This run uses the ASAP7 PDK with modified .lib files. The gates' delay, capacitance and power values were changed, so the results differ from those of the original ASAP7. The other PDK files (.lef, .gds, wire RC) are unchanged.

--- src/rtl/ex_hilo_muldiv_pkg.sv ---
// Shared definitions for the execute-stage HI/LO multiply/divide unit:
// operand width, Op encodings and FSM state encodings.
package ex_hilo_muldiv_pkg;

    localparam int HL_XLEN = 32;

    localparam logic [2:0] OP_MULT  = 3'b000;
    localparam logic [2:0] OP_MULTU = 3'b001;
    localparam logic [2:0] OP_DIV   = 3'b010;
    localparam logic [2:0] OP_DIVU  = 3'b011;
    localparam logic [2:0] OP_MTHI  = 3'b100;
    localparam logic [2:0] OP_MTLO  = 3'b101;
    localparam logic [2:0] OP_MADD  = 3'b110;
    localparam logic [2:0] OP_MSUB  = 3'b111;

    typedef enum logic [1:0] {
        S_IDLE = 2'b00,
        S_ITER = 2'b01,
        S_FIX  = 2'b10
    } hl_state_e;

endpackage

--- src/rtl/ex_hilo_muldiv_hilo_iter_core.sv ---
// Unsigned iterative datapath: shift-add multiply and restoring divide on
// operand magnitudes, one bit per step, plus the iteration counter.
module hilo_iter_core
    import ex_hilo_muldiv_pkg::*;
#(
    parameter int XLEN = HL_XLEN,
    parameter int ITER = XLEN
) (
    input  logic              clk,
    input  logic              rst_n,
    input  logic              load,
    input  logic              step,
    input  logic              is_div,
    input  logic [XLEN-1:0]   mag_a,
    input  logic [XLEN-1:0]   mag_b,
    output logic              last,
    output logic [2*XLEN-1:0] product,
    output logic [XLEN-1:0]   quotient,
    output logic [XLEN-1:0]   remainder
);

    localparam int CNT_W = $clog2(ITER + 1);

    logic [CNT_W-1:0]  count;
    logic [2*XLEN-1:0] prod;
    logic [XLEN-1:0]   mcand;
    logic [XLEN-1:0]   divisor;
    logic [XLEN-1:0]   quot_r;
    logic [XLEN-1:0]   rem_r;
    logic [XLEN:0]     psum;
    logic [XLEN:0]     rem_sh;
    logic [XLEN:0]     diff;

    // Multiplier sits in the low half of prod and is consumed LSB first.
    always_comb begin
        psum   = {1'b0, prod[2*XLEN-1:XLEN]} + (prod[0] ? {1'b0, mcand} : '0);
        rem_sh = {rem_r, quot_r[XLEN-1]};
        diff   = rem_sh - {1'b0, divisor};
    end

    always_ff @(posedge clk or negedge rst_n) begin
        if (!rst_n) begin
            count <= '0;
        end else if (load) begin
            count <= '0;
        end else if (step) begin
            count <= count + 1'b1;
        end
    end

    always_ff @(posedge clk) begin
        if (load) begin
            prod    <= {{XLEN{1'b0}}, mag_b};
            mcand   <= mag_a;
            divisor <= mag_b;
            quot_r  <= mag_a;
            rem_r   <= '0;
        end else if (step) begin
            if (is_div) begin
                // No borrow means the divisor fits: keep the difference, quotient bit 1.
                if (!diff[XLEN]) begin
                    rem_r  <= diff[XLEN-1:0];
                    quot_r <= {quot_r[XLEN-2:0], 1'b1};
                end else begin
                    rem_r  <= rem_sh[XLEN-1:0];
                    quot_r <= {quot_r[XLEN-2:0], 1'b0};
                end
            end else begin
                prod <= {psum, prod[XLEN-1:1]};
            end
        end
    end

    assign last      = (count == CNT_W'(ITER - 1));
    assign product   = prod;
    assign quotient  = quot_r;
    assign remainder = rem_r;

endmodule

--- src/rtl/ex_hilo_muldiv.sv ---
// Execute-stage HI/LO unit: FSM, operand sign handling and the architectural
// HI/LO registers around the iterative multiply/divide core.
module ex_hilo_muldiv
    import ex_hilo_muldiv_pkg::*;
#(
    parameter int XLEN = HL_XLEN,
    parameter int ITER = XLEN  // must equal XLEN
) (
    input  logic            Clk,
    input  logic            Rst_n,
    input  logic            Start,
    input  logic [2:0]      Op,
    input  logic [XLEN-1:0] A,
    input  logic [XLEN-1:0] B,
    input  logic            Flush,
    input  logic            ReadHL,
    output logic [XLEN-1:0] HI,
    output logic [XLEN-1:0] LO,
    output logic            Busy,
    output logic            Stall,
    output logic            Done
);

    hl_state_e         state, next_state;
    logic              is_mt, signed_op, accept_mt, load, step, write, last;
    logic [2:0]        op_q;
    logic              neg_q, rem_neg_q, b_zero_q;
    logic [XLEN-1:0]   a_q;
    logic [2*XLEN-1:0] product, prod_s, res;
    logic [XLEN-1:0]   quotient, remainder;

    function automatic logic [XLEN-1:0] abs_if(input logic [XLEN-1:0] x, input logic s);
        return (s && x[XLEN-1]) ? -x : x;
    endfunction

    function automatic logic [XLEN-1:0] neg_if(input logic [XLEN-1:0] x, input logic s);
        return s ? -x : x;
    endfunction

    function automatic logic [2*XLEN-1:0] neg_if_w(input logic [2*XLEN-1:0] x, input logic s);
        return s ? -x : x;
    endfunction

    assign is_mt     = (Op == OP_MTHI) || (Op == OP_MTLO);
    assign signed_op = (Op == OP_MULT) || (Op == OP_DIV) || (Op == OP_MADD) || (Op == OP_MSUB);

    always_ff @(posedge Clk or negedge Rst_n) begin
        if (!Rst_n) state <= S_IDLE;
        else        state <= next_state;
    end

    always_comb begin
        next_state = state;
        unique case (state)
            S_IDLE:  if (Start && !Flush && !is_mt) next_state = S_ITER;
            S_ITER:  if (Flush) next_state = S_IDLE;
                     else if (last) next_state = S_FIX;
            S_FIX:   next_state = S_IDLE;
            default: next_state = S_IDLE;
        endcase
    end

    always_comb begin
        Busy      = (state != S_IDLE);
        Stall     = Busy && (ReadHL || Start);
        accept_mt = (state == S_IDLE) && Start && !Flush && is_mt;
        load      = (state == S_IDLE) && Start && !Flush && !is_mt;
        step      = (state == S_ITER);
        write     = (state == S_FIX) && !Flush;
    end

    // Signs are resolved up front; the core only ever sees magnitudes.
    always_ff @(posedge Clk) begin
        if (load) begin
            op_q      <= Op;
            neg_q     <= signed_op && (A[XLEN-1] ^ B[XLEN-1]);
            rem_neg_q <= signed_op && A[XLEN-1];
            b_zero_q  <= (B == '0);
            a_q       <= A;
        end
    end

    hilo_iter_core #(.XLEN(XLEN), .ITER(ITER)) u_core (
        .clk       (Clk),
        .rst_n     (Rst_n),
        .load      (load),
        .step      (step),
        .is_div    (op_q == OP_DIV || op_q == OP_DIVU),
        .mag_a     (abs_if(A, signed_op)),
        .mag_b     (abs_if(B, signed_op)),
        .last      (last),
        .product   (product),
        .quotient  (quotient),
        .remainder (remainder)
    );

    always_comb begin
        prod_s = neg_if_w(product, neg_q);
        case (op_q)
            OP_DIV, OP_DIVU: res = b_zero_q ? {a_q, {XLEN{1'b1}}}
                                            : {neg_if(remainder, rem_neg_q), neg_if(quotient, neg_q)};
            OP_MADD:         res = {HI, LO} + prod_s;
            OP_MSUB:         res = {HI, LO} - prod_s;
            default:         res = prod_s;
        endcase
    end

    always_ff @(posedge Clk or negedge Rst_n) begin
        if (!Rst_n) begin
            HI   <= '0;
            LO   <= '0;
            Done <= 1'b0;
        end else begin
            Done <= accept_mt || write;
            if (accept_mt && Op == OP_MTHI) HI <= A;
            if (accept_mt && Op == OP_MTLO) LO <= A;
            if (write) {HI, LO} <= res;
        end
    end

endmodule

--- config.mk ---
export PLATFORM = asap7
export DESIGN_NAME = ex_hilo_muldiv
export DESIGN_NICKNAME = d
export VERILOG_FILES = /design/src/rtl/ex_hilo_muldiv_pkg.sv /design/src/rtl/ex_hilo_muldiv_hilo_iter_core.sv /design/src/rtl/ex_hilo_muldiv.sv
export SDC_FILE = /design/constraint.sdc
export NUM_CORES = 1
export LEC_CHECK = 0
export BC_NLDM_LIB_FILES = /design/modified/asap7sc7p5t_AO_RVT_FF_nldm_211120.lib /design/modified/asap7sc7p5t_INVBUF_RVT_FF_nldm_220122.lib /design/modified/asap7sc7p5t_OA_RVT_FF_nldm_211120.lib /design/modified/asap7sc7p5t_SIMPLE_RVT_FF_nldm_211120.lib /design/modified/asap7sc7p5t_SEQ_RVT_FF_nldm_220123.lib
export BUFFER_PORTS_ARGS = -buffer_cell BUFx2_ASAP7_75t_R
export CAP_MARGIN = 5
export CORE_ASPECT_RATIO = 1.2
export CORE_MARGIN = 0.75
export CORE_UTILIZATION = 25
export CORNER = BC
export CTS_CLUSTER_SIZE = 20
export DETAILED_ROUTE_END_ITERATION = 8
export PLACE_DENSITY = 0.49
export REMOVE_ABC_BUFFERS = 1
export SLEW_MARGIN = 20
export SYNTH_ARGS = -nofsm -noshare
export SYNTH_HDL_FRONTEND = slang
export SYNTH_SLANG_ARGS = --single-unit
--- constraint.sdc ---
# times in ps, capacitances in fF
create_clock -name Clk -period 1750 [get_ports Clk]
set_input_delay 262.5 -clock Clk [delete_from_list [all_inputs] [get_ports Clk]]
set_output_delay 262.5 -clock Clk [all_outputs]
set_load 5 [all_outputs]
--- asap7_excerpts/config.mk ---
# Excerpt of asap7/config.mk
# The design's config.mk overrides what is set with ?=.
export DONT_USE_CELLS          = *x1p*_ASAP7* *xp*_ASAP7*
export DONT_USE_CELLS          += SDF* ICG*
export MIN_ROUTING_LAYER       ?= M2
export MIN_CLK_ROUTING_LAYER   ?= M4
export MAX_ROUTING_LAYER       ?= M7
--- asap7_excerpts/tech.lef ---
# Excerpt of asap7/lef/asap7_tech_1x_201209.lef
LAYER M2
  TYPE ROUTING ;
  DIRECTION HORIZONTAL ;
  WIDTH 0.018 ;
  PITCH 0.045 0.036 ;
END M2
LAYER M3
  TYPE ROUTING ;
  DIRECTION VERTICAL ;
  PITCH 0.036 ;
  WIDTH 0.018 ;
END M3
LAYER M4
  TYPE ROUTING ;
  DIRECTION HORIZONTAL ;
  PITCH 0.048 ;
  WIDTH 0.024 ;
END M4
LAYER M5
  TYPE ROUTING ;
  DIRECTION VERTICAL ;
  PITCH 0.048 ;
  WIDTH 0.024 ;
END M5
LAYER M6
  TYPE ROUTING ;
  DIRECTION HORIZONTAL ;
  PITCH 0.064 ;
  WIDTH 0.032 ;
END M6
LAYER M7
  TYPE ROUTING ;
  DIRECTION VERTICAL ;
  PITCH 0.064 ;
  WIDTH 0.032 ;
  TYPE ROUTING ;
  DIRECTION VERTICAL ;
END M7
# Excerpt of asap7/lef/asap7sc7p5t_28_R_1x_220121a.lef
SITE asap7sc7p5t
  CLASS CORE ;
  SIZE 0.054 BY 0.270 ;
END asap7sc7p5t
--- asap7_excerpts/setRC.tcl ---
# Excerpt of asap7/setRC.tcl
# kohm/um and fF/um, for estimates until the routed wires are extracted.
set_layer_rc -layer M2 -resistance 4.62311E-02 -capacitance 1.84542E-01
set_layer_rc -layer M3 -resistance 3.63251E-02 -capacitance 1.53955E-01
set_layer_rc -layer M4 -resistance 2.03083E-02 -capacitance 1.89434E-01
set_layer_rc -layer M5 -resistance 1.93005E-02 -capacitance 1.71593E-01
set_layer_rc -layer M6 -resistance 1.18619E-02 -capacitance 1.76146E-01
set_layer_rc -layer M7 -resistance 1.25311E-02 -capacitance 1.47030E-01
set_wire_rc -signal -resistance 3.23151E-02 -capacitance 1.73323E-01
set_wire_rc -clock -resistance 5.13971E-02 -capacitance 1.44549E-01
--- asap7_excerpts/modified/cells.lib ---
/* modified .lib: these are not the original PDK's values */
/* An excerpt, not the whole library; the values are the modified ones that the flow read. It holds,
   for a selection of cell families, the type with the most total area after synthesis (run 1). Some
   cells of the worst setup path after layout (run 1) are included. Some of that path's arcs have
   their delay table, with only the index points near the path's slews and loads. Where several
   tables fit an arc's edges, the slowest sets its delay; tables that set no delay on this path are
   left out. Further tables are examples, with their first few index points only. All files have the
   units and conditions of the first. Other cells, attributes and tables are omitted. */
/* /design/modified/asap7sc7p5t_AO_RVT_FF_nldm_211120.lib (modified) */
library (asap7sc7p5t_AO_RVT_FF_nldm_211120) {
  delay_model : table_lookup;
  capacitive_load_unit (1,ff);
  leakage_power_unit : "1pW";
  time_unit : "1ps";
  voltage_unit : "1V";
  input_threshold_pct_fall : 50;
  input_threshold_pct_rise : 50;
  nom_voltage : 0.77;
  output_threshold_pct_fall : 50;
  output_threshold_pct_rise : 50;
  slew_lower_threshold_pct_fall : 10;
  slew_lower_threshold_pct_rise : 10;
  slew_upper_threshold_pct_fall : 90;
  slew_upper_threshold_pct_rise : 90;
  lu_table_template (delay_template_7x7_x1) {
    variable_1 : input_net_transition;
    variable_2 : total_output_net_capacitance;
  }
  power_lut_template (power_template_7x7_x1) {
    variable_1 : input_transition_time;
    variable_2 : total_output_net_capacitance;
  }
  cell (AO211x2_ASAP7_75t_R) {
    area : 0.23328;
    pin (Y) {
      direction : output;
      function : "(A1 * A2) + (B) + (C)";
      timing () {
        related_pin : "A1";
        timing_sense : positive_unate;
        timing_type : combinational;
        cell_fall (delay_template_7x7_x1) {
          index_1 ("20, 40");
          index_2 ("1.44, 2.88");
          values ( \
            "32.1235, 36.2107", \
            "35.8342, 40.0747" \
          );
        }
      }
    }
    pin (A1) {
      direction : input;
      capacitance : 0.919117;
    }
    pin (A2) {
      direction : input;
      capacitance : 0.870949;
    }
    pin (B) {
      direction : input;
      capacitance : 0.831481;
    }
    pin (C) {
      direction : input;
      capacitance : 0.86854;
    }
  }
  cell (AO21x1_ASAP7_75t_R) {
    area : 0.08748;
    leakage_power () {
      value : 165.671;
    }
    pin (Y) {
      direction : output;
      function : "(A1 * A2) + (B)";
      internal_power () {
        related_pin : "B";
        when : "(!A1 * !A2)";
        rise_power (power_template_7x7_x1) {
          index_1 ("5, 10");
          index_2 ("0.72, 1.44");
          values ( \
            "0.114598, 0.119989", \
            "0.109095, 0.113532" \
          );
        }
      }
    }
    pin (A1) {
      direction : input;
      capacitance : 0.570407;
    }
    pin (A2) {
      direction : input;
      capacitance : 0.583439;
    }
    pin (B) {
      direction : input;
      capacitance : 0.583706;
    }
  }
}
/* /design/modified/asap7sc7p5t_INVBUF_RVT_FF_nldm_220122.lib (modified) */
library (asap7sc7p5t_INVBUF_RVT_FF_nldm_211120) {
  lu_table_template (delay_template_7x7_x1) {
    variable_1 : input_net_transition;
    variable_2 : total_output_net_capacitance;
  }
  cell (BUFx2_ASAP7_75t_R) {
    area : 0.0729;
    leakage_power () {
      value : 136.556;
    }
    pin (Y) {
      direction : output;
      function : "A";
    }
    pin (A) {
      direction : input;
      capacitance : 0.484715;
    }
  }
  cell (BUFx6f_ASAP7_75t_R) {
    area : 0.1458;
    pin (Y) {
      direction : output;
      function : "A";
      timing () {
        related_pin : "A";
        timing_sense : positive_unate;
        timing_type : combinational;
        cell_fall (delay_template_7x7_x1) {
          index_1 ("160, 320");
          index_2 ("11.52, 23.04, 46.08, 92.16");
          values ( \
            "45.6303, 51.5632, 61.9983, 82.1554", \
            "60.2376, 66.742, 77.4434, 97.6793" \
          );
        }
      }
    }
    pin (A) {
      direction : input;
      capacitance : 1.11985;
    }
  }
  cell (INVx1_ASAP7_75t_R) {
    area : 0.04374;
    leakage_power () {
      value : 80.2359;
    }
    pin (Y) {
      direction : output;
      function : "!A";
      timing () {
        related_pin : "A";
        timing_sense : negative_unate;
        timing_type : combinational;
        cell_fall (delay_template_7x7_x1) {
          index_1 ("40, 80, 160");
          index_2 ("0.72, 1.44");
          values ( \
            "13.746, 19.1345", \
            "17.061, 24.2917", \
            "20.6444, 30.2892" \
          );
        }
      }
    }
    pin (A) {
      direction : input;
      capacitance : 0.478601;
    }
  }
}
/* /design/modified/asap7sc7p5t_OA_RVT_FF_nldm_211120.lib (modified) */
library (asap7sc7p5t_OA_RVT_FF_nldm_211120) {
  lu_table_template (delay_template_7x7_x1) {
    variable_1 : input_net_transition;
    variable_2 : total_output_net_capacitance;
  }
  cell (OA21x2_ASAP7_75t_R) {
    area : 0.10206;
    leakage_power () {
      value : 171.67;
    }
    pin (Y) {
      direction : output;
      function : "(A1 * B) + (A2 * B)";
      timing () {
        related_pin : "A1";
        timing_sense : positive_unate;
        timing_type : combinational;
        cell_fall (delay_template_7x7_x1) {
          index_1 ("10, 20, 40");
          index_2 ("1.44, 2.88, 5.76");
          values ( \
            "23.1112, 26.2862, 31.5604", \
            "25.926, 29.0912, 34.3269", \
            "30.3756, 33.6435, 39.0445" \
          );
        }
      }
    }
    pin (A1) {
      direction : input;
      capacitance : 0.482318;
    }
    pin (A2) {
      direction : input;
      capacitance : 0.505822;
    }
    pin (B) {
      direction : input;
      capacitance : 0.49633;
    }
  }
}
/* /design/modified/asap7sc7p5t_SIMPLE_RVT_FF_nldm_211120.lib (modified) */
library (asap7sc7p5t_SIMPLE_RVT_FF_nldm_250407) {
  lu_table_template (delay_template_7x7) {
    variable_1 : input_net_transition;
    variable_2 : total_output_net_capacitance;
  }
  power_lut_template (power_template_7x7) {
    variable_1 : input_transition_time;
    variable_2 : total_output_net_capacitance;
  }
  cell (AND2x2_ASAP7_75t_R) {
    area : 0.08748;
    cell_leakage_power : 162.673;
    leakage_power () {
      value : 162.673;
    }
    pin (Y) {
      direction : output;
      function : "(A * B)";
      timing () {
        related_pin : "B";
        timing_sense : positive_unate;
        timing_type : combinational;
        cell_fall (delay_template_7x7) {
          index_1 ("10, 20");
          index_2 ("1.44, 2.88, 5.76");
          values ( \
            "19.1529, 21.9123, 26.6157", \
            "23.0866, 25.8272, 30.5512" \
          );
        }
      }
    }
    pin (A) {
      direction : input;
      capacitance : 0.548561;
    }
    pin (B) {
      direction : input;
      capacitance : 0.559701;
    }
  }
  cell (FAx1_ASAP7_75t_R) {
    area : 0.20412;
    pin (CON) {
      direction : output;
      function : "(!A * !B) + (!A * !CI) + (!B * !CI)";
      timing () {
        related_pin : "B";
        timing_sense : negative_unate;
        timing_type : combinational;
        when : "(!A * CI)";
        cell_rise (delay_template_7x7) {
          index_1 ("10, 20");
          index_2 ("1.44, 2.88");
          values ( \
            "34.7566, 47.7183", \
            "39.8295, 52.8845" \
          );
        }
      }
    }
    pin (SN) {
      direction : output;
      function : "(A * B * !CI) + (A * !B * CI) + (!A * B * CI) + (!A * !B * !CI)";
    }
    pin (A) {
      direction : input;
      capacitance : 1.59376;
    }
    pin (B) {
      direction : input;
      capacitance : 1.74874;
    }
    pin (CI) {
      direction : input;
      capacitance : 1.28801;
    }
  }
  cell (MAJx2_ASAP7_75t_R) {
    area : 0.13122;
    cell_leakage_power : 182.689;
    leakage_power () {
      value : 182.689;
    }
    pin (Y) {
      direction : output;
      function : "(A * B) + (A * C) + (B * C)";
    }
    pin (A) {
      direction : input;
      capacitance : 0.514869;
    }
    pin (B) {
      direction : input;
      capacitance : 0.975546;
    }
    pin (C) {
      direction : input;
      capacitance : 0.840107;
    }
  }
  cell (NAND2x1_ASAP7_75t_R) {
    area : 0.08748;
    cell_leakage_power : 109.534;
    leakage_power () {
      value : 109.534;
    }
    pin (Y) {
      direction : output;
      function : "(!A) + (!B)";
      timing () {
        related_pin : "A";
        timing_sense : negative_unate;
        timing_type : combinational;
        cell_rise (delay_template_7x7) {
          index_1 ("5, 10");
          index_2 ("0.72, 1.44, 2.88");
          values ( \
            "9.84877, 12.3916, 17.3346", \
            "11.9304, 14.4884, 19.465" \
          );
        }
      }
    }
    pin (A) {
      direction : input;
      capacitance : 1.06819;
    }
    pin (B) {
      direction : input;
      capacitance : 1.06974;
    }
  }
  cell (NOR2x1_ASAP7_75t_R) {
    area : 0.08748;
    cell_leakage_power : 78.9014;
    leakage_power () {
      value : 78.9014;
    }
    pin (Y) {
      direction : output;
      function : "(!A * !B)";
    }
    pin (A) {
      direction : input;
      capacitance : 0.893341;
    }
    pin (B) {
      direction : input;
      capacitance : 0.905436;
    }
  }
  cell (NOR2x2_ASAP7_75t_R) {
    area : 0.1458;
    pin (Y) {
      direction : output;
      function : "(!A * !B)";
      timing () {
        related_pin : "B";
        timing_sense : negative_unate;
        timing_type : combinational;
        cell_fall (delay_template_7x7) {
          index_1 ("40, 80, 160, 320");
          index_2 ("23.04, 46.08");
          values ( \
            "83.5276, 136.281", \
            "107.165, 161.617", \
            "140.221, 208.797", \
            "184.198, 274.531" \
          );
        }
      }
    }
    pin (A) {
      direction : input;
      capacitance : 1.72881;
    }
    pin (B) {
      direction : input;
      capacitance : 1.8258;
    }
  }
  cell (OR3x1_ASAP7_75t_R) {
    area : 0.08748;
    cell_leakage_power : 138.333;
    leakage_power () {
      value : 138.333;
    }
    pin (Y) {
      direction : output;
      function : "(A) + (B) + (C)";
      timing () {
        related_pin : "B";
        timing_sense : positive_unate;
        timing_type : combinational;
        cell_fall (delay_template_7x7) {
          index_1 ("10, 20");
          index_2 ("1.44, 2.88");
          values ( \
            "27.6274, 32.7737", \
            "30.2869, 35.4442" \
          );
        }
      }
    }
    pin (A) {
      direction : input;
      capacitance : 0.529493;
    }
    pin (B) {
      direction : input;
      capacitance : 0.496681;
    }
    pin (C) {
      direction : input;
      capacitance : 0.523477;
    }
  }
  cell (TIEHIx1_ASAP7_75t_R) {
    area : 0.04374;
    cell_leakage_power : 1.34916;
    leakage_power () {
      value : 1.34916;
    }
    pin (H) {
      direction : output;
      function : "1";
    }
  }
  cell (XNOR2x2_ASAP7_75t_R) {
    area : 0.16038;
    cell_leakage_power : 342.69;
    leakage_power () {
      value : 342.69;
    }
    pin (Y) {
      direction : output;
      function : "(A * B) + (!A * !B)";
      timing () {
        related_pin : "B";
        timing_sense : positive_unate;
        timing_type : combinational;
        when : "A";
        cell_fall (delay_template_7x7) {
          index_1 ("5, 10, 20");
          index_2 ("1.44, 2.88");
          values ( \
            "22.4523, 25.5701", \
            "23.747, 26.8616", \
            "26.3325, 29.4301" \
          );
        }
      }
      internal_power () {
        related_pin : "B";
        rise_power (power_template_7x7) {
          index_1 ("5, 10, 20");
          index_2 ("1.44, 2.88, 5.76");
          values ( \
            "1.0122, 1.02817, 1.04173", \
            "1.00253, 1.01754, 1.03193", \
            "0.996664, 1.01198, 1.0265" \
          );
        }
      }
    }
    pin (A) {
      direction : input;
      capacitance : 0.822502;
    }
    pin (B) {
      direction : input;
      capacitance : 0.770898;
    }
  }
}
/* /design/modified/asap7sc7p5t_SEQ_RVT_FF_nldm_220123.lib (modified) */
library (asap7sc7p5t_SEQ_RVT_FF_nldm_220123) {
  lu_table_template (delay_template_7x7) {
    variable_1 : input_net_transition;
    variable_2 : total_output_net_capacitance;
  }
  power_lut_template (passive_power_template_7x1) {
    variable_1 : input_transition_time;
  }
  cell (DFFHQNx1_ASAP7_75t_R) {
    area : 0.2916;
    leakage_power () {
      value : 210.977;
    }
    pin (QN) {
      direction : output;
      function : "IQN";
      timing () {
        related_pin : "CLK";
        timing_sense : non_unate;
        timing_type : rising_edge;
        cell_rise (delay_template_7x7) {
          index_1 ("5, 10, 20");
          index_2 ("11.52, 23.04, 46.08");
          values ( \
            "117.638, 170.545, 275.463", \
            "120.374, 173.261, 278.162", \
            "124.838, 177.741, 282.658" \
          );
        }
      }
    }
    pin (CLK) {
      direction : input;
      capacitance : 0.344527;
      internal_power () {
        when : "(!D * !QN)";
        fall_power (passive_power_template_7x1) {
          index_1 ("5, 10, 20");
          values ( \
            "0.58395, 0.579237, 0.575042" \
          );
        }
      }
    }
    pin (D) {
      direction : input;
      capacitance : 0.410091;
    }
    ff (IQN,IQNN) {
      clocked_on : "CLK";
      next_state : "!D";
    }
  }
}
(results with the modified .lib)
Yosys cells after proc, flatten, opt, wreduce, memory -nomap -nowiden
Index checks and enable logic that the tools add are counted.
Operators by class
  add/subtract/negate cells: 10
  bitwise operators: 2
  multiplexer cells: 26
  equal/unequal tests: 15
  reductions and logical operators: 36
Operators with widths (number)
  two-way mux 32 bit: 16
  one-hot mux 64 bit (3 select lines): 1
  two-way mux 64 bit: 2
  negator 32 bit: 4
  adder 64 bit: 1
  negator 64 bit: 1
  subtractor 64 bit: 1
  adder 32 x 32 -> 33 bit: 1
  subtractor 33 x 32 -> 33 bit: 1
  logical NOT 32 bit: 1
  == test 3 bit (second input constant): 6
  logical AND 1 bit: 13
  two-way mux 6 bit: 2
  AND reduction 2 bit: 5
  nonzero test 2 bit: 5
  == test 3 x 2 -> 1 bit (second input constant): 3
  logical OR 1 bit: 7
  adder 6 x 1 -> 6 bit (second input constant): 1
  == test 6 x 5 -> 1 bit (second input constant): 1
  two-way mux 2 bit: 3
  != test 2 bit (second input constant): 2
  one-hot mux 2 bit (2 select lines): 1
  logical NOT 3 bit: 1
  != test 3 x 2 -> 1 bit (second input constant): 1
  other kinds (8): 9
Storage, ports and cells
  bits of input ports: 72
  logic and storage cells: 105
  register bits: 303

Depth between registers and ports, before layout
Gate-level depths: netlist (run 1).
  depth in word-level cells: 7
  gate-level depth with buffers: 26
  depth with buffers taken out: 19

Hierarchy
From an unflattened synthesis (run 1), not the netlist that was laid out.
Unflattened totals
  cells, all modules: 4196
  area total of the unflattened synthesis: 501.552 sq um
Modules (own cells, without submodules)
  ex_hilo_muldiv: cells each 2587, area an instance 300.829 sq um, instances 1
  hilo_iter_core: cells each 1609, area an instance 200.723 sq um, instances 1

Worst setup path before layout (run 1)
OpenSTA, ideal clock, no wires.
  path kind: flip-flop to flip-flop
  start: register u_core.prod[0], in the netlist u_core.product[0]
  end: register u_core.prod[62], in the netlist u_core.product[62]
  arrival: 826.8 ps
  library setup time: 19.8 ps
  buffers on the path: 8
  path slack: 903.4 ps
  stages on the path, launching flop included: 27
  cells stage by stage: DFFHQNx1 BUFx2 BUFx2 BUFx2 BUFx2 BUFx2 BUFx2 BUFx2 BUFx2 OR2x2 FAx1 FAx1 OR2x2 MAJx2 OAI22x1 AO21x1 AO31x2 AO32x1 NAND2x1 OA21x2 OAI22x1 NAND2x1 OA22x2 AO21x1 AND4x1 XOR2x2 OAI21x1
Between the ends
  cells in the longest elaborated chain, start to end: 2
Ends and longest elaborated chain
  start, declared: RTL line ex_hilo_muldiv_hilo_iter_core.sv:25  | logic [2*XLEN-1:0] prod;
  start signal, assigned: RTL line ex_hilo_muldiv_hilo_iter_core.sv:53  | prod <= {{XLEN{1'b0}}, mag_b};
  start signal, assigned: RTL line ex_hilo_muldiv_hilo_iter_core.sv:69  | prod <= {psum, prod[XLEN-1:1]};
  two-way mux 32 bit: RTL line ex_hilo_muldiv_hilo_iter_core.sv:36  | psum = {1'b0, prod[2*XLEN-1:XLEN]} + (prod[0] ? {1'b0, mcand} : '0);
  adder 32 x 32 -> 33 bit: RTL line ex_hilo_muldiv_hilo_iter_core.sv:36
No other way between the ends.
A chain may end at the register's enable or synchronous reset.

Worst setup path after layout (run 1)
  start: register op_q[2]
  end: register HI[26]
Between the ends
  cells in the longest elaborated chain, start to end: 4
  elaborated cells on any way between the ends: 7
  those cells by class: eq/ne (4); mux (2); reduce/logical (1)
Ends and longest elaborated chain
  start, declared: RTL line ex_hilo_muldiv.sv:26  | logic [2:0] op_q;
  start signal, assigned: RTL line ex_hilo_muldiv.sv:75  | op_q <= Op;
  == test 3 x 2 -> 1 bit: RTL line ex_hilo_muldiv.sv:99  | case (op_q)
  OR reduction 2 bit: RTL line ex_hilo_muldiv.sv:99
  one-hot mux 64 bit (3 select lines) (*): RTL line ex_hilo_muldiv.sv:99
  two-way mux 32 bit (*): RTL line ex_hilo_muldiv.sv:117  | if (write) {HI, LO} <= res;
  end signal, assigned: RTL line ex_hilo_muldiv.sv:117
  end, declared: RTL line ex_hilo_muldiv.sv:17  | output logic [XLEN-1:0] HI,
Every way passes the cells marked *; elsewhere a longest branch is shown, timed or not.

The excerpt's cells in the synthesized netlist (run 1)
Cells by type
  DFFHQNx1: number 229, total area 66.776 sq um
  XNOR2x2: number 318, total area 51.001 sq um
  AO21x1: number 368, total area 32.193 sq um
  OA21x2: number 216, total area 22.045 sq um
  BUFx2: number 284, total area 20.704 sq um
  AND2x2: number 204, total area 17.846 sq um
  NAND2x1: number 185, total area 16.184 sq um
  NOR2x1: number 168, total area 14.697 sq um
  MAJx2: number 102, total area 13.384 sq um
  OR3x1: number 151, total area 13.209 sq um
  INVx1: number 241, total area 10.541 sq um
  AO211x2: number 5, total area 1.166 sq um
  BUFx6f: number 8, total area 1.166 sq um
  FAx1: number 5, total area 1.021 sq um
  NOR2x2: number 3, total area 0.437 sq um
  TIEHIx1: number 1, total area 0.044 sq um
  types not in the excerpt (38): number 1272, total area 172.904 sq um
  all cells: number 3760, total area 455.319 sq um

Cell delays on the worst setup path of the routed design (run 1)
Extracted parasitics: loads include the wires, and delays are computed at the effective capacitance, not at the whole load.
Start of the path
  path kind: flip-flop to flip-flop
  clock arrival at the launching flip-flop: 71.3 ps
Arcs
  DFFHQNx1: timing arc CLK -> QN, transitions rise -> rise, input wire delay 0.0 ps, slew at the input 12.6 ps, fanout 13, output load 12.48 fF, cell delay 125.1 ps
  NOR2x2: timing arc B -> Y, transitions rise -> fall, input wire delay 2.0 ps, slew at the input 144.6 ps, fanout 27, output load 25.84 fF, cell delay 132.3 ps
  BUFx6f: timing arc A -> Y, transitions fall -> fall, input wire delay 2.1 ps, slew at the input 202.4 ps, fanout 42, output load 38.24 fF, cell delay 53.3 ps
  AO21x1: timing arc A1 -> Y, transitions fall -> fall, input wire delay 15.5 ps, slew at the input 69.3 ps, fanout 2, output load 1.36 fF, cell delay 48.4 ps
  AND2x2: timing arc B -> Y, transitions fall -> fall, input wire delay 0.1 ps, slew at the input 19.5 ps, fanout 1, output load 0.81 fF, cell delay 21.7 ps
  XNOR2x2: timing arc B -> Y, transitions fall -> fall, input wire delay 0.1 ps, slew at the input 8.5 ps, fanout 1, output load 1.87 fF, cell delay 24.2 ps
  FAx1: timing arc B -> CON, transitions fall -> rise, input wire delay 0.1 ps, slew at the input 14.2 ps, fanout 2, output load 1.51 fF, cell delay 37.5 ps
  INVx1: timing arc A -> Y, transitions rise -> fall, input wire delay 0.1 ps, slew at the input 71.6 ps, fanout 2, output load 1.34 fF, cell delay 22.2 ps
  AO21x1: timing arc A1 -> Y, transitions fall -> fall, input wire delay 0.2 ps, slew at the input 29.7 ps, fanout 2, output load 1.75 fF, cell delay 39.1 ps
  AO211x2: timing arc A2 -> Y, transitions fall -> fall, input wire delay 0.2 ps, slew at the input 21.9 ps, fanout 2, output load 1.65 fF, cell delay 33.8 ps
  AO21x1: timing arc A1 -> Y, transitions fall -> fall, input wire delay 0.2 ps, slew at the input 14.2 ps, fanout 2, output load 2.14 fF, cell delay 34.4 ps
  AO211x2: timing arc A1 -> Y, transitions fall -> fall, input wire delay 0.4 ps, slew at the input 23.7 ps, fanout 2, output load 2.32 fF, cell delay 35.1 ps
  AO21x1: timing arc A1 -> Y, transitions fall -> fall, input wire delay 0.6 ps, slew at the input 17.7 ps, fanout 2, output load 1.63 fF, cell delay 34.0 ps
  AO22x1: timing arc B2 -> Y, transitions fall -> fall, input wire delay 0.2 ps, slew at the input 19.5 ps, fanout 3, output load 3.25 fF, cell delay 47.0 ps
  OA21x2: timing arc A1 -> Y, transitions fall -> fall, input wire delay 0.6 ps, slew at the input 34.3 ps, fanout 3, output load 3.45 fF, cell delay 33.1 ps
  OR3x1: timing arc B -> Y, transitions fall -> fall, input wire delay 1.0 ps, slew at the input 18.3 ps, fanout 1, output load 2.09 fF, cell delay 32.0 ps
  AO22x1: timing arc B2 -> Y, transitions fall -> fall, input wire delay 0.5 ps, slew at the input 19.1 ps, fanout 1, output load 1.09 fF, cell delay 37.1 ps
  XOR2x2: timing arc B -> Y, transitions fall -> rise, input wire delay 0.1 ps, slew at the input 16.4 ps, fanout 1, output load 0.69 fF, cell delay 31.3 ps
  AO21x1: timing arc A2 -> Y, transitions rise -> rise, input wire delay 0.1 ps, slew at the input 8.2 ps, fanout 1, output load 0.39 fF, cell delay 20.2 ps
  OA211x2: timing arc B -> Y, transitions rise -> rise, input wire delay 0.0 ps, slew at the input 16.0 ps, fanout 1, output load 0.47 fF, cell delay 26.0 ps
At the end point
  arrival: 963.3 ps
  data required time: 1794.3 ps
  path slack: 830.9 ps

(results with the modified .lib)
==> results of run 1 <==
-- routing by layer --
layer  vias up  wire (um)  global-route usage, %
M1       13100          -                      -
M2       21100       5610                   19.2
M3        1653       8080                   20.4
M4         230       1070                   1.69
M5           2        490                   1.99
M6           0          0                      0
M7           -          0                      0
-- metrics by stage --
step                      utilization [%]  hold WS, ps  std cells  area [um2]  total power (uW)
after floorplan                         -         56.3       3522         435              1870
after global placement               25.5         57.8       4126         461              2080
after detailed placement             25.5         59.1       4126         461              2090
after CTS                            26.1         59.8       4162         471              2320
after global routing                 26.1         61.2       4165         472              2400
final                                26.1         59.7       4165         472              2320
-- cell type report --
type / count / area share, %
Multi-Input combinational cell: 2906 / 69.3
Sequential cell: 302 / 20.0
Timing Repair Buffer: 176 / 3.02
Tap cell: 431 / 2.66
Inverter: 241 / 2.23
Clock buffer: 23 / 1.97
Tie cell: 73 / 0.676
Clock inverter: 13 / 0.161
-- flip-flops by register name, indices dropped and copies added, names as in the netlist --
signal and flops:
Done 1, neg_q 1, u_core.count 6, u_core.divisor 32
state 2, u_core.mcand 32, op_q 3, rem_neg_q 1
HI 32, LO 32, u_core.remainder 32, u_core.quotient 32
a_q 31, b_zero_q 1, u_core.product 64
-- worst reg2reg max path, stage by stage, from the launching register on --
cell and delay (ps):
DFFHQNx1 125, NOR2x2 134, BUFx6f 55, AO21x1 64, AND2x2 22, XNOR2x2 24
FAx1 38, INVx1 22, AO21x1 39, AO211x2 34, AO21x1 35, AO211x2 36
AO21x1 35, AO22x1 47, OA21x2 34, OR3x1 33, AO22x1 38, XOR2x2 31
AO21x1 20, OA211x2 26
-- Yosys cell counts (all sizes together), types with 73 or more instances --
| cell | count |
|---|---|
| OA211 | 104 |
| OR2 | 116 |
| OA21 | 216 |
| NAND2 | 185 |
| BUF | 310 |
| OR3 | 152 |
| DFFASRHQN | 73 |
| INV | 241 |
| MAJ | 102 |
| DFFHQN | 229 |
| AND3 | 182 |
| NOR2 | 171 |
| XNOR2 | 325 |
| XOR2 | 105 |
| OAI21 | 97 |
| AOI21 | 117 |
| AO21 | 368 |
| AND2 | 204 |
-- cells by family (layout without fill, tap and decap cells) --
family | count (synthesis) | after routing
other | 1 | 73
AOI/OAI and AO/OA | 1151 | 1151
xor gates and xnor gates | 430 | 430
adders and majority gates | 107 | 107
and+or+nand+nor | 1218 | 1218
buffers and inverters | 551 | 453
DFF | 302 | 302
-- cell usage in the layout (no fill, tap or decap), types with 8 or more instances in the layout --
cell / count
AO21x1: 368
XNOR2x2: 318
INVx1: 248
DFFHQNx1: 224
OA21x2: 216
AND2x2: 203
NAND2x1: 183
AND3x1: 180
NOR2x1: 167
OR3x1: 150
BUFx2: 138
AOI21x1: 117
OR2x2: 116
XOR2x2: 105
OA211x2: 104
MAJx2: 102
OAI21x1: 97
DFFASRHQNx1: 73
TIEHIx1: 73
AND4x1: 62
AO32x1: 60
AO221x1: 56
OR4x1: 55
AND5x1: 36
NAND3x1: 35
BUFx3: 32
OAI22x1: 20
BUFx24: 18
AOI211x1: 16
OA31x2: 14
OA22x2: 14
AO31x2: 14
AOI22x1: 13
AO22x1: 12
AO222x2: 12
NOR3x1: 8
OR5x1: 8
-- power by group --
part	leakage (uW)	total [uW]	internal (uW)	switching [uW]
registers	0.0609	457	305	152
clock network	0.0162	230	143	86.9
logic	0.489	1640	890	746
total	0.566	2320	1340	985
-- worst paths after layout --
path	start	slack (ps)	depth (start not counted)	to
max in group asynchronous	Rst_n	1453	2	LO[27]
worst min-delay path	a_q[31]	60	1	a_q[31]
worst max-delay path	op_q[2]	831	19	HI[26]
worst max register to register	op_q[2]	831	19	HI[26]
worst min register to register	a_q[31]	60	1	a_q[31]
min in group asynchronous	Rst_n	182	1	Done
==> results.sh, run 1 <==
export IMPL_critical_path_class="reg2reg"
export IMPL_routed_wl_um=15300
export IMPL_tightestPinTransition_ps=227
export IMPL_postCtsSetupBuffers=0
export IMPL_period_share_pct=52.5
export IMPL_hold_buffers=0
export IMPL_critPathLaunchType="flop"
export IMPL_register_area_um2=94.6
export IMPL_hold_viol=0
export IMPL_cts_resized=0
export IMPL_cp_top_family="compound AO/OA/AOI/OAI gates"
export IMPL_grt_overflow_total=0
export IMPL_synth_distinct_cells=54
export IMPL_critPathBufInv=2
export IMPL_cpMostUsedCell="AO21x1"
export IMPL_synth_compound_area_share_pct=28.5
export IMPL_die_w_um=40.5
export IMPL_cp_slowest_cell="NOR2x2"
export IMPL_cts_clk_slew_worst_paths_ps=13
export IMPL_yosysTopAreaCell="DFFHQNx1"
export IMPL_arrival_ps=963
export IMPL_first_iter_violations=714
export IMPL_synth_simple_gate_area_share_pct=24.9
export IMPL_die_height_um=48.3
export IMPL_crit_required_ps=1794
export IMPL_finalSetupViolCount=0
export IMPL_clkLatencyLatePin_ps=72
export IMPL_yosysTopAreaCellShare_pct=14.7
export IMPL_initial_core_util_pct=25.2
export IMPL_io_pins=139
export IMPL_diodes=0
export IMPL_endpoint_kind="flop"
export IMPL_multi_input_area_um2=327
export IMPL_syn_area_um2=455
export IMPL_vdd_drop_max_uv=1380
export IMPL_synthCells=3760
export IMPL_slowest_delay_ps=132
export IMPL_dp_hpwl_um=11800
export IMPL_dp_slack_ps=856
export IMPL_syn_area_per_cell_um2=0.121
export IMPL_setup_ws_ps=831
export IMPL_finalMaxSlewViolations=0
export IMPL_grt_max_degree=87
export IMPL_synth_comb_area_leader="compound AO/OA/AOI/OAI gates"
export IMPL_port_buffers=138
export IMPL_layout_drive_gt1_share_pct=39.1
export IMPL_tns_ps=0
export IMPL_n_fill_cell=8330
export IMPL_rsz0062_at_grt="no"
export IMPL_final_antenna_net_count=0
export IMPL_relSlewSlack_pct=29.0
export IMPL_synth_area_top_cells="DFFHQNx1 (15%), XNOR2x2 (11%), AO21x1 (7.1%)"
export IMPL_drcViolationCount=0
export IMPL_via_per_inst=8.66
export IMPL_cts_sinks=302
export IMPL_ys_ff_latch=302
export IMPL_wire_per_inst_um=3.66
export IMPL_yosys_area_share_adder_pct=3.16
export IMPL_max_freq_mhz=1090
export IMPL_routabilityCongestion=0.600
export IMPL_synth_flop_cell="DFFHQNx1"
export IMPL_dieArea_um2=1950
export IMPL_cts_root_buf="BUFx16f"
export IMPL_tritoncts="done"
export IMPL_skew_ps=7.96
export IMPL_yosys_warnings=1
export IMPL_row_count=172
export IMPL_gr_usage_all_layers_pct=9.03
export IMPL_grt_pass1_vias=31400
export IMPL_numCtsBuffers=20
export IMPL_run_status="completed"
export IMPL_clockBufferDepth=3
export IMPL_firstDrtPassIters=4
export IMPL_path_cells="NOR2x2 -> BUFx6f -> AO21x1 -> AND2x2 -> XNOR2x2 -> FAx1 -> INVx1 -> AO21x1 -> AO211x2 -> AO21x1 -> AO211x2 -> AO21x1 -> AO22x1 -> OA21x2 -> OR3x1 -> AO22x1 -> XOR2x2 -> AO21x1 -> OA211x2"
export IMPL_htreeDepth=1
export IMPL_fin_crit_ps=919
export IMPL_maxCapViolations=0
export IMPL_grt_pass1_wl_um=21000
export IMPL_synthXorXnorAreaFrac_pct=15.2
export IMPL_yosysSeqAreaShare_pct=20.7
export IMPL_ys_async_sr_fraction_pct=24.2
export IMPL_p_leak_uw=0.566
export IMPL_syn2layout_area_growth_pct=3.70
export IMPL_critical_path_max_fanout=42
export IMPL_core_area_um2=1810
export IMPL_hold_class="reg2reg"
export IMPL_fin_nets=3797
export IMPL_vias=36100
export IMPL_p_per_area_nw_per_um2=4920
No activity file was read; power rests on OpenSTA's default activity.
==> inputs of run 2 (changes only) <==
--- a/config.mk
+++ b/config.mk
@@ -5,6 +5,7 @@
 export SDC_FILE = /design/constraint.sdc
 export NUM_CORES = 1
 export LEC_CHECK = 0
+export ABC_AREA = 1
 export BC_NLDM_LIB_FILES = /design/modified/asap7sc7p5t_AO_RVT_FF_nldm_211120.lib /design/modified/asap7sc7p5t_INVBUF_RVT_FF_nldm_220122.lib /design/modified/asap7sc7p5t_OA_RVT_FF_nldm_211120.lib /design/modified/asap7sc7p5t_SIMPLE_RVT_FF_nldm_211120.lib /design/modified/asap7sc7p5t_SEQ_RVT_FF_nldm_220123.lib
 export BUFFER_PORTS_ARGS = -buffer_cell BUFx2_ASAP7_75t_R
 export CAP_MARGIN = 5
@@ -14,7 +15,7 @@
 export CORNER = BC
 export CTS_CLUSTER_SIZE = 20
 export DETAILED_ROUTE_END_ITERATION = 8
-export PLACE_DENSITY = 0.49
+export PLACE_DENSITY = 0.51
 export REMOVE_ABC_BUFFERS = 1
 export SLEW_MARGIN = 20
 export SYNTH_ARGS = -nofsm -noshare
==> constraint.sdc (replaced) <==
# times in ps, capacitances in fF
create_clock -name Clk -period 780 [get_ports Clk]
set_input_delay 117 -clock Clk [delete_from_list [all_inputs] [get_ports Clk]]
set_output_delay 117 -clock Clk [all_outputs]
set_load 5 [all_outputs]
(results with the modified .lib)
==> results.sh, run 2 <==
export IMPL_cts_sinks=302
export IMPL_first_iter_violations=537
export IMPL_die_height_um=48.6
export IMPL_largest_reg_flops=64
export IMPL_p_leak_uw=0.567
export IMPL_grt_pass1_wl_um=21000
export IMPL_wl_m3_um=8330
export IMPL_firstDrtPassIters=6
export IMPL_yosysSeqAreaShare_pct=20.4
export IMPL_cts_clk_slew_worst_paths_ps=13
export IMPL_period_share_pct=89.4
export IMPL_ys_async_sr_fraction_pct=24.2
export IMPL_gr_usage_all_layers_pct=8.92
export IMPL_cp_slowest_cell="DFFHQNx1"
export IMPL_grt_overflow_total=0
export IMPL_dieArea_um2=1980
export IMPL_synth_common_cells="INVx1 (574), NAND2x1 (502), OAI21x1 (488)"
export IMPL_initial_core_util_pct=25.1
export IMPL_postCtsSetupBuffers=0
export IMPL_power_uw=6270
export IMPL_rsz0062_at_grt="no"
export IMPL_n_fill_cell=8681
export IMPL_hold_buffers=0
export IMPL_fin_crit_ps=697
export IMPL_rrSetupSlack_ps=83
export IMPL_reg2regPathDepth=19
export IMPL_vdd_drop_max_uv=3130
export IMPL_row_count=174
export IMPL_r2r_end="HI[12]"
export IMPL_syn2layout_area_growth_pct=5.82
export IMPL_syn_area_per_cell_um2=0.113
export IMPL_r2r_start="u_core.product[0]"
export IMPL_run_status="completed"
export IMPL_final_common_cell="INVx1"
export IMPL_synthCells=4114
export IMPL_cts_resized=0
export IMPL_path_cells="NAND2x2 -> NOR2x2 -> NAND2x2 -> NOR2x2 -> NAND3x2 -> NAND2x1 -> XOR2x2 -> XOR2x2 -> XOR2x2 -> NAND2x2 -> NOR2x1 -> NAND2x1 -> OR2x2 -> AOI21x1 -> NOR2x1 -> XOR2x2 -> OAI21x1 -> NAND2x1 -> AOI22x1"
export IMPL_arrival_ps=736
export IMPL_skew_ps=8.72
export IMPL_crit_required_ps=818
export IMPL_routabilityCongestion=0.622
export IMPL_m2Wirelength_um=5370
export IMPL_numCtsBuffers=19
export IMPL_io_pins=139
export IMPL_routed_wl_um=15100
export IMPL_p_per_area_nw_per_um2=12800
export IMPL_cts_root_buf="BUFx16f"
export IMPL_htreeDepth=1
export IMPL_tritoncts="done"
export IMPL_critical_path_max_fanout=7
export IMPL_maxCapViolations=0
export IMPL_hold_viol=0
export IMPL_slowest_delay_ps=102
export IMPL_finalSetupViolCount=0
export IMPL_grt_max_degree=74
export IMPL_fin_util_pct=26.6
export IMPL_critical_path_class="reg2reg"
export IMPL_cpMostUsedCell="XOR2x2"
export IMPL_syn_area_um2=463
export IMPL_grt_pass1_vias=31600
export IMPL_hold_class="in2async"
export IMPL_synth_flop_cell="DFFHQNx1"
export IMPL_tns_ps=0
export IMPL_endpoint_kind="flop"
export IMPL_critPathLaunchType="flop"
export IMPL_die_w_um=40.8
export IMPL_core_area_um2=1840
export IMPL_yosysTopAreaCell="DFFHQNx1"
export IMPL_synth_distinct_cells=49
export IMPL_wire_per_inst_um=3.24
export IMPL_via_per_inst=7.67
export IMPL_dpl_cell_area_um2=481
export IMPL_final_antenna_net_count=0
export IMPL_clkLatencyLatePin_ps=72
export IMPL_final_cell_mix="INVx1 (570), NAND2x1 (502), OAI21x1 (488), AO21x1 (440), AND2x2 (261)"
export IMPL_synth_area_top_cells="DFFHQNx1 (14%), OAI21x1 (12%), NAND2x1 (9.5%)"
export IMPL_tightestPinTransition_ps=248
export IMPL_drcViolationCount=0
export IMPL_layout_drive_gt1_share_pct=26.7
export IMPL_vias=35800
export IMPL_ys_ff_latch=302
export IMPL_yosysMostFrequentCell="INVx1"
export IMPL_yosysTopAreaCellShare_pct=14.4
export IMPL_dp_hpwl_um=12900
export IMPL_port_buffers=138
export IMPL_finalMaxSlewViolations=0
export IMPL_dr_wl_m4_um=952
export IMPL_max_freq_mhz=1430
export IMPL_diodes=0
export IMPL_fin_nets=4305
export IMPL_relSlewSlack_pct=22.5
export IMPL_clockBufferDepth=3
export IMPL_yosys_warnings=1
export IMPL_fin_area_um2=490
-- run 2: final cells by class --
type                       count  area (um2)  share of cell area [%]
inverter                     584        25.8                    5.27
clock buffer                  24        8.94                    1.82
tap                          436        12.7                    2.59
sequential                   302        94.5                    19.3
clock inverter                 4       0.204                  0.0417
tie                           73        3.19                   0.652
multi-input combinational   3061         330                    67.3
timing repair buffer         187        15.1                    3.08
-- run 2: layer usage --
layer | track usage (%) | up-vias | share of wire (%)
M7 | 0 | - | 0.0066
M6 | 0 | 2 | 0.053
M5 | 1.88 | 4 | 3.1
M4 | 1.13 | 212 | 6.3
M3 | 20.9 | 1595 | 55
M2 | 18.7 | 20500 | 36
M1 | - | 13600 | -
-- run 2: cell families after synthesis --
family / Yosys count / synth area share, %
AO/OA/AOI/OAI: 1325 / 30.9
XOR/XNOR: 374 / 13.0
other: 1 / 0.00945
adder cells (fa/ha/maj): 14 / 0.475
flip-flops: 302 / 20.4
buffers and inverters: 750 / 8.45
AND/OR/NAND/NOR: 1348 / 26.8
-- run 2: how the worst max path moves through the flow --
stage | startpoint | endpoint | slack (ps) | depth (start not counted)
after floorplan | Op[1] | u_core.product[4] | -519 | 10
after global placement | u_core.product[6] | HI[1] | 82 | 21
after detailed placement | u_core.product[6] | HI[1] | 85 | 21
after CTS | u_core.product[6] | HI[1] | 85 | 21
after global routing | u_core.product[6] | HI[1] | 62 | 21
final | u_core.product[0] | HI[12] | 83 | 19
-- run 2: per-stage QoR --
| step | setup WS [ps] | hold WS (ps) | std cells |
|---|---|---|---|
| 6_report | 82.8 | 46.1 | 4671 |
| 5_1_grt | 62.0 | 42.8 | 4671 |
| 4_1_cts | 85.2 | 51.9 | 4670 |
| 3_5_place_dp | 84.7 | 55.3 | 4642 |
| 3_3_place_gp | 82.3 | 54.8 | 4642 |
| 2_1_floorplan | -519 | 53.4 | 4020 |
-- run 2: worst max-delay path: cells and delay by family, from the launching register on --
kind | cells | cell delay [ps]
AOI/OAI and AO/OA | 3 | 62
and+or+nand+nor | 12 | 358
DFF | 1 | 102
xor gates and xnor gates | 4 | 137
-- run 2: power by group --
part	internal [uW]	switching, uW	total [uW]
registers	715	215	930
clock network	301	182	483
logic	2120	2730	4850
total	3140	3130	6270
==> inputs of run 3 (changes only) <==
--- a/config.mk
+++ b/config.mk
@@ -11,11 +11,11 @@
 export CAP_MARGIN = 5
 export CORE_ASPECT_RATIO = 1.2
 export CORE_MARGIN = 0.75
-export CORE_UTILIZATION = 25
+export CORE_UTILIZATION = 57
 export CORNER = BC
 export CTS_CLUSTER_SIZE = 20
 export DETAILED_ROUTE_END_ITERATION = 8
-export PLACE_DENSITY = 0.51
+export PLACE_DENSITY = 0.87
 export REMOVE_ABC_BUFFERS = 1
 export SLEW_MARGIN = 20
 export SYNTH_ARGS = -nofsm -noshare
(results with the modified .lib)
==> results.sh, run 3 (same netlist as run 2, synthesis figures left out) <==
export IMPL_cts_resized=0
export IMPL_fin_nets=4298
export IMPL_grt_max_degree=95
export IMPL_wl_m3_um=6330
export IMPL_p_int_uw=3030
export IMPL_fin_crit_ps=692
export IMPL_postCtsSetupBuffers=0
export IMPL_routed_wl_um=12200
export IMPL_core_area_um2=806
export IMPL_crit_required_ps=828
export IMPL_gr_usage_all_layers_pct=15.9
export IMPL_tritoncts="done"
export IMPL_first_iter_violations=764
export IMPL_row_count=115
export IMPL_m2Wirelength_um=3640
export IMPL_p_leak_uw=0.561
export IMPL_clkLatencyLatePin_ps=77
export IMPL_dpl_cell_area_um2=475
export IMPL_fin_area_um2=482
export IMPL_grt_overflow_total=0
export IMPL_port_buffers=138
export IMPL_syn2layout_area_growth_pct=4.13
export IMPL_critical_path_class="reg2reg"
export IMPL_final_cell_mix="INVx1 (573), NAND2x1 (502), OAI21x1 (488), AO21x1 (440), AND2x2 (261)"
export IMPL_finalMaxSlewViolations=0
export IMPL_io_pins=139
export IMPL_critPathLaunchType="flop"
export IMPL_p_seq_share_pct=15.3
export IMPL_vdd_drop_max_uv=5300
export IMPL_vias=36400
export IMPL_finalSetupViolCount=0
export IMPL_initial_core_util_pct=57.4
export IMPL_wire_per_inst_um=2.71
export IMPL_final_common_cell="INVx1"
export IMPL_maxCapViolations=0
export IMPL_endpoint_kind="flop"
export IMPL_die_height_um=32.7
export IMPL_fin_util_pct=59.8
export IMPL_drcViolationCount=0
export IMPL_htreeDepth=1
export IMPL_critical_path_max_fanout=7
export IMPL_grt_pass1_wl_um=18000
export IMPL_switchingPower_uw=3060
export IMPL_highest_layer="M5"
export IMPL_dr_wl_m4_um=1740
export IMPL_relSlewSlack_pct=24.2
export IMPL_period_share_pct=88.7
export IMPL_p_sw_share_pct=50.3
export IMPL_final_antenna_net_count=0
export IMPL_routabilityCongestion=0.673
export IMPL_arrival_ps=740
export IMPL_tns_ps=0
export IMPL_p_per_area_nw_per_um2=12600
export IMPL_dieArea_um2=900
export IMPL_dp_cells=4488
export IMPL_skew_ps=8.46
export IMPL_clockBufferDepth=3
export IMPL_firstDrtPassIters=6
export IMPL_hold_buffers=0
export IMPL_rsz0062_at_grt="no"
export IMPL_combPwrFrac_pct=78.7
export IMPL_tightestPinTransition_ps=243
export IMPL_dp_hpwl_um=10200
export IMPL_diodes=0
export IMPL_instances_no_fill=4518
export IMPL_cpMostUsedCell="OAI21x1"
export IMPL_cp_slowest_cell="DFFHQNx1"
export IMPL_die_w_um=27.5
export IMPL_path_cells="NAND2x2 -> NOR2x2 -> NAND2x2 -> NOR2x2 -> NAND2x2 -> OAI21x1 -> XOR2x2 -> XOR2x2 -> XOR2x2 -> NAND2x1 -> NOR2x1 -> INVx1 -> OAI21x1 -> INVx1 -> AOI21x1 -> NAND2x1 -> INVx2 -> OAI21x1 -> INVx1 -> OAI21x1 -> NAND2x1 -> AOI21x1"
export IMPL_hold_class="in2async"
export IMPL_largest_reg_flops=64
export IMPL_clockPowerShare_pct=6.0
export IMPL_cts_root_buf="BUFx8"
export IMPL_grt_pass1_vias=32200
export IMPL_numCtsBuffers=19
export IMPL_cts_sinks=302
export IMPL_slowest_delay_ps=101
export IMPL_layout_drive_gt1_share_pct=26.6
export IMPL_via_per_inst=8.06
export IMPL_run_status="completed"
export IMPL_cts_clk_slew_worst_paths_ps=13
export IMPL_hold_viol=0
export IMPL_holdWs_ps=48.1
export IMPL_max_freq_mhz=1450
==> run 3: power by group through the flow <==
stage / clock [uW] / sequential, uW / combinational, uW
5_1_grt: 378 / 940 / 4940
3_5_place_dp: 0 / 938 / 4710
4_1_cts: 363 / 925 / 4730
2_1_floorplan: 0 / 906 / 4230
6_report: 367 / 929 / 4790
3_3_place_gp: 0 / 935 / 4660
==> run 3: area by class of cell <==
class	count	area (um2)
tie	73	3.19
tap	288	8.40
clock inverter	10	0.875
clock buffer	20	5.83
fill	4256	324
multi-input combinational	3061	330
sequential	302	94.5
timing repair buffer	180	14.0
inverter	584	25.8
==> run 3: critical path, delay by kind of cell (launching register included) <==
kind	cells	cell delay, ps
and+or+nand+nor	9	276
AOI/OAI and AO/OA	6	108
xor gates and xnor gates	3	105
DFF	1	101
buffers and inverters	4	66
==> run 3: path summary, 6_finish.rpt <==
| check | from | endpoint | slack (ps) | cells after the start |
|---|---|---|---|---|
| worst max-delay path | u_core.product[0] | HI[30] | 88 | 22 |
| min in group Clk | a_q[4] | a_q[4] | 55 | 1 |
| worst min-delay path | Rst_n | u_core.count[1] | 48 | 1 |
| worst max register to register | u_core.product[0] | HI[30] | 88 | 22 |
| max in group asynchronous | Rst_n | LO[29] | 661 | 1 |
| worst min register to register | a_q[4] | a_q[4] | 55 | 1 |
==> run 3: per-layer routing <==
metal / vias to the layer above / track usage (%)
M7: - / 0
M6: 0 / 0
M5: 0 / 4.24
M4: 334 / 2.79
M3: 2897 / 35.4
M2: 19600 / 34.2
M1: 13500 / -
==> run 3: through the flow <==
step	power [uW]	worst slack, ps
after detailed placement	5650	104
after floorplan	5130	-519
after CTS	6020	101
after global placement	5600	114
after global routing	6250	74.0
final	6090	88.4
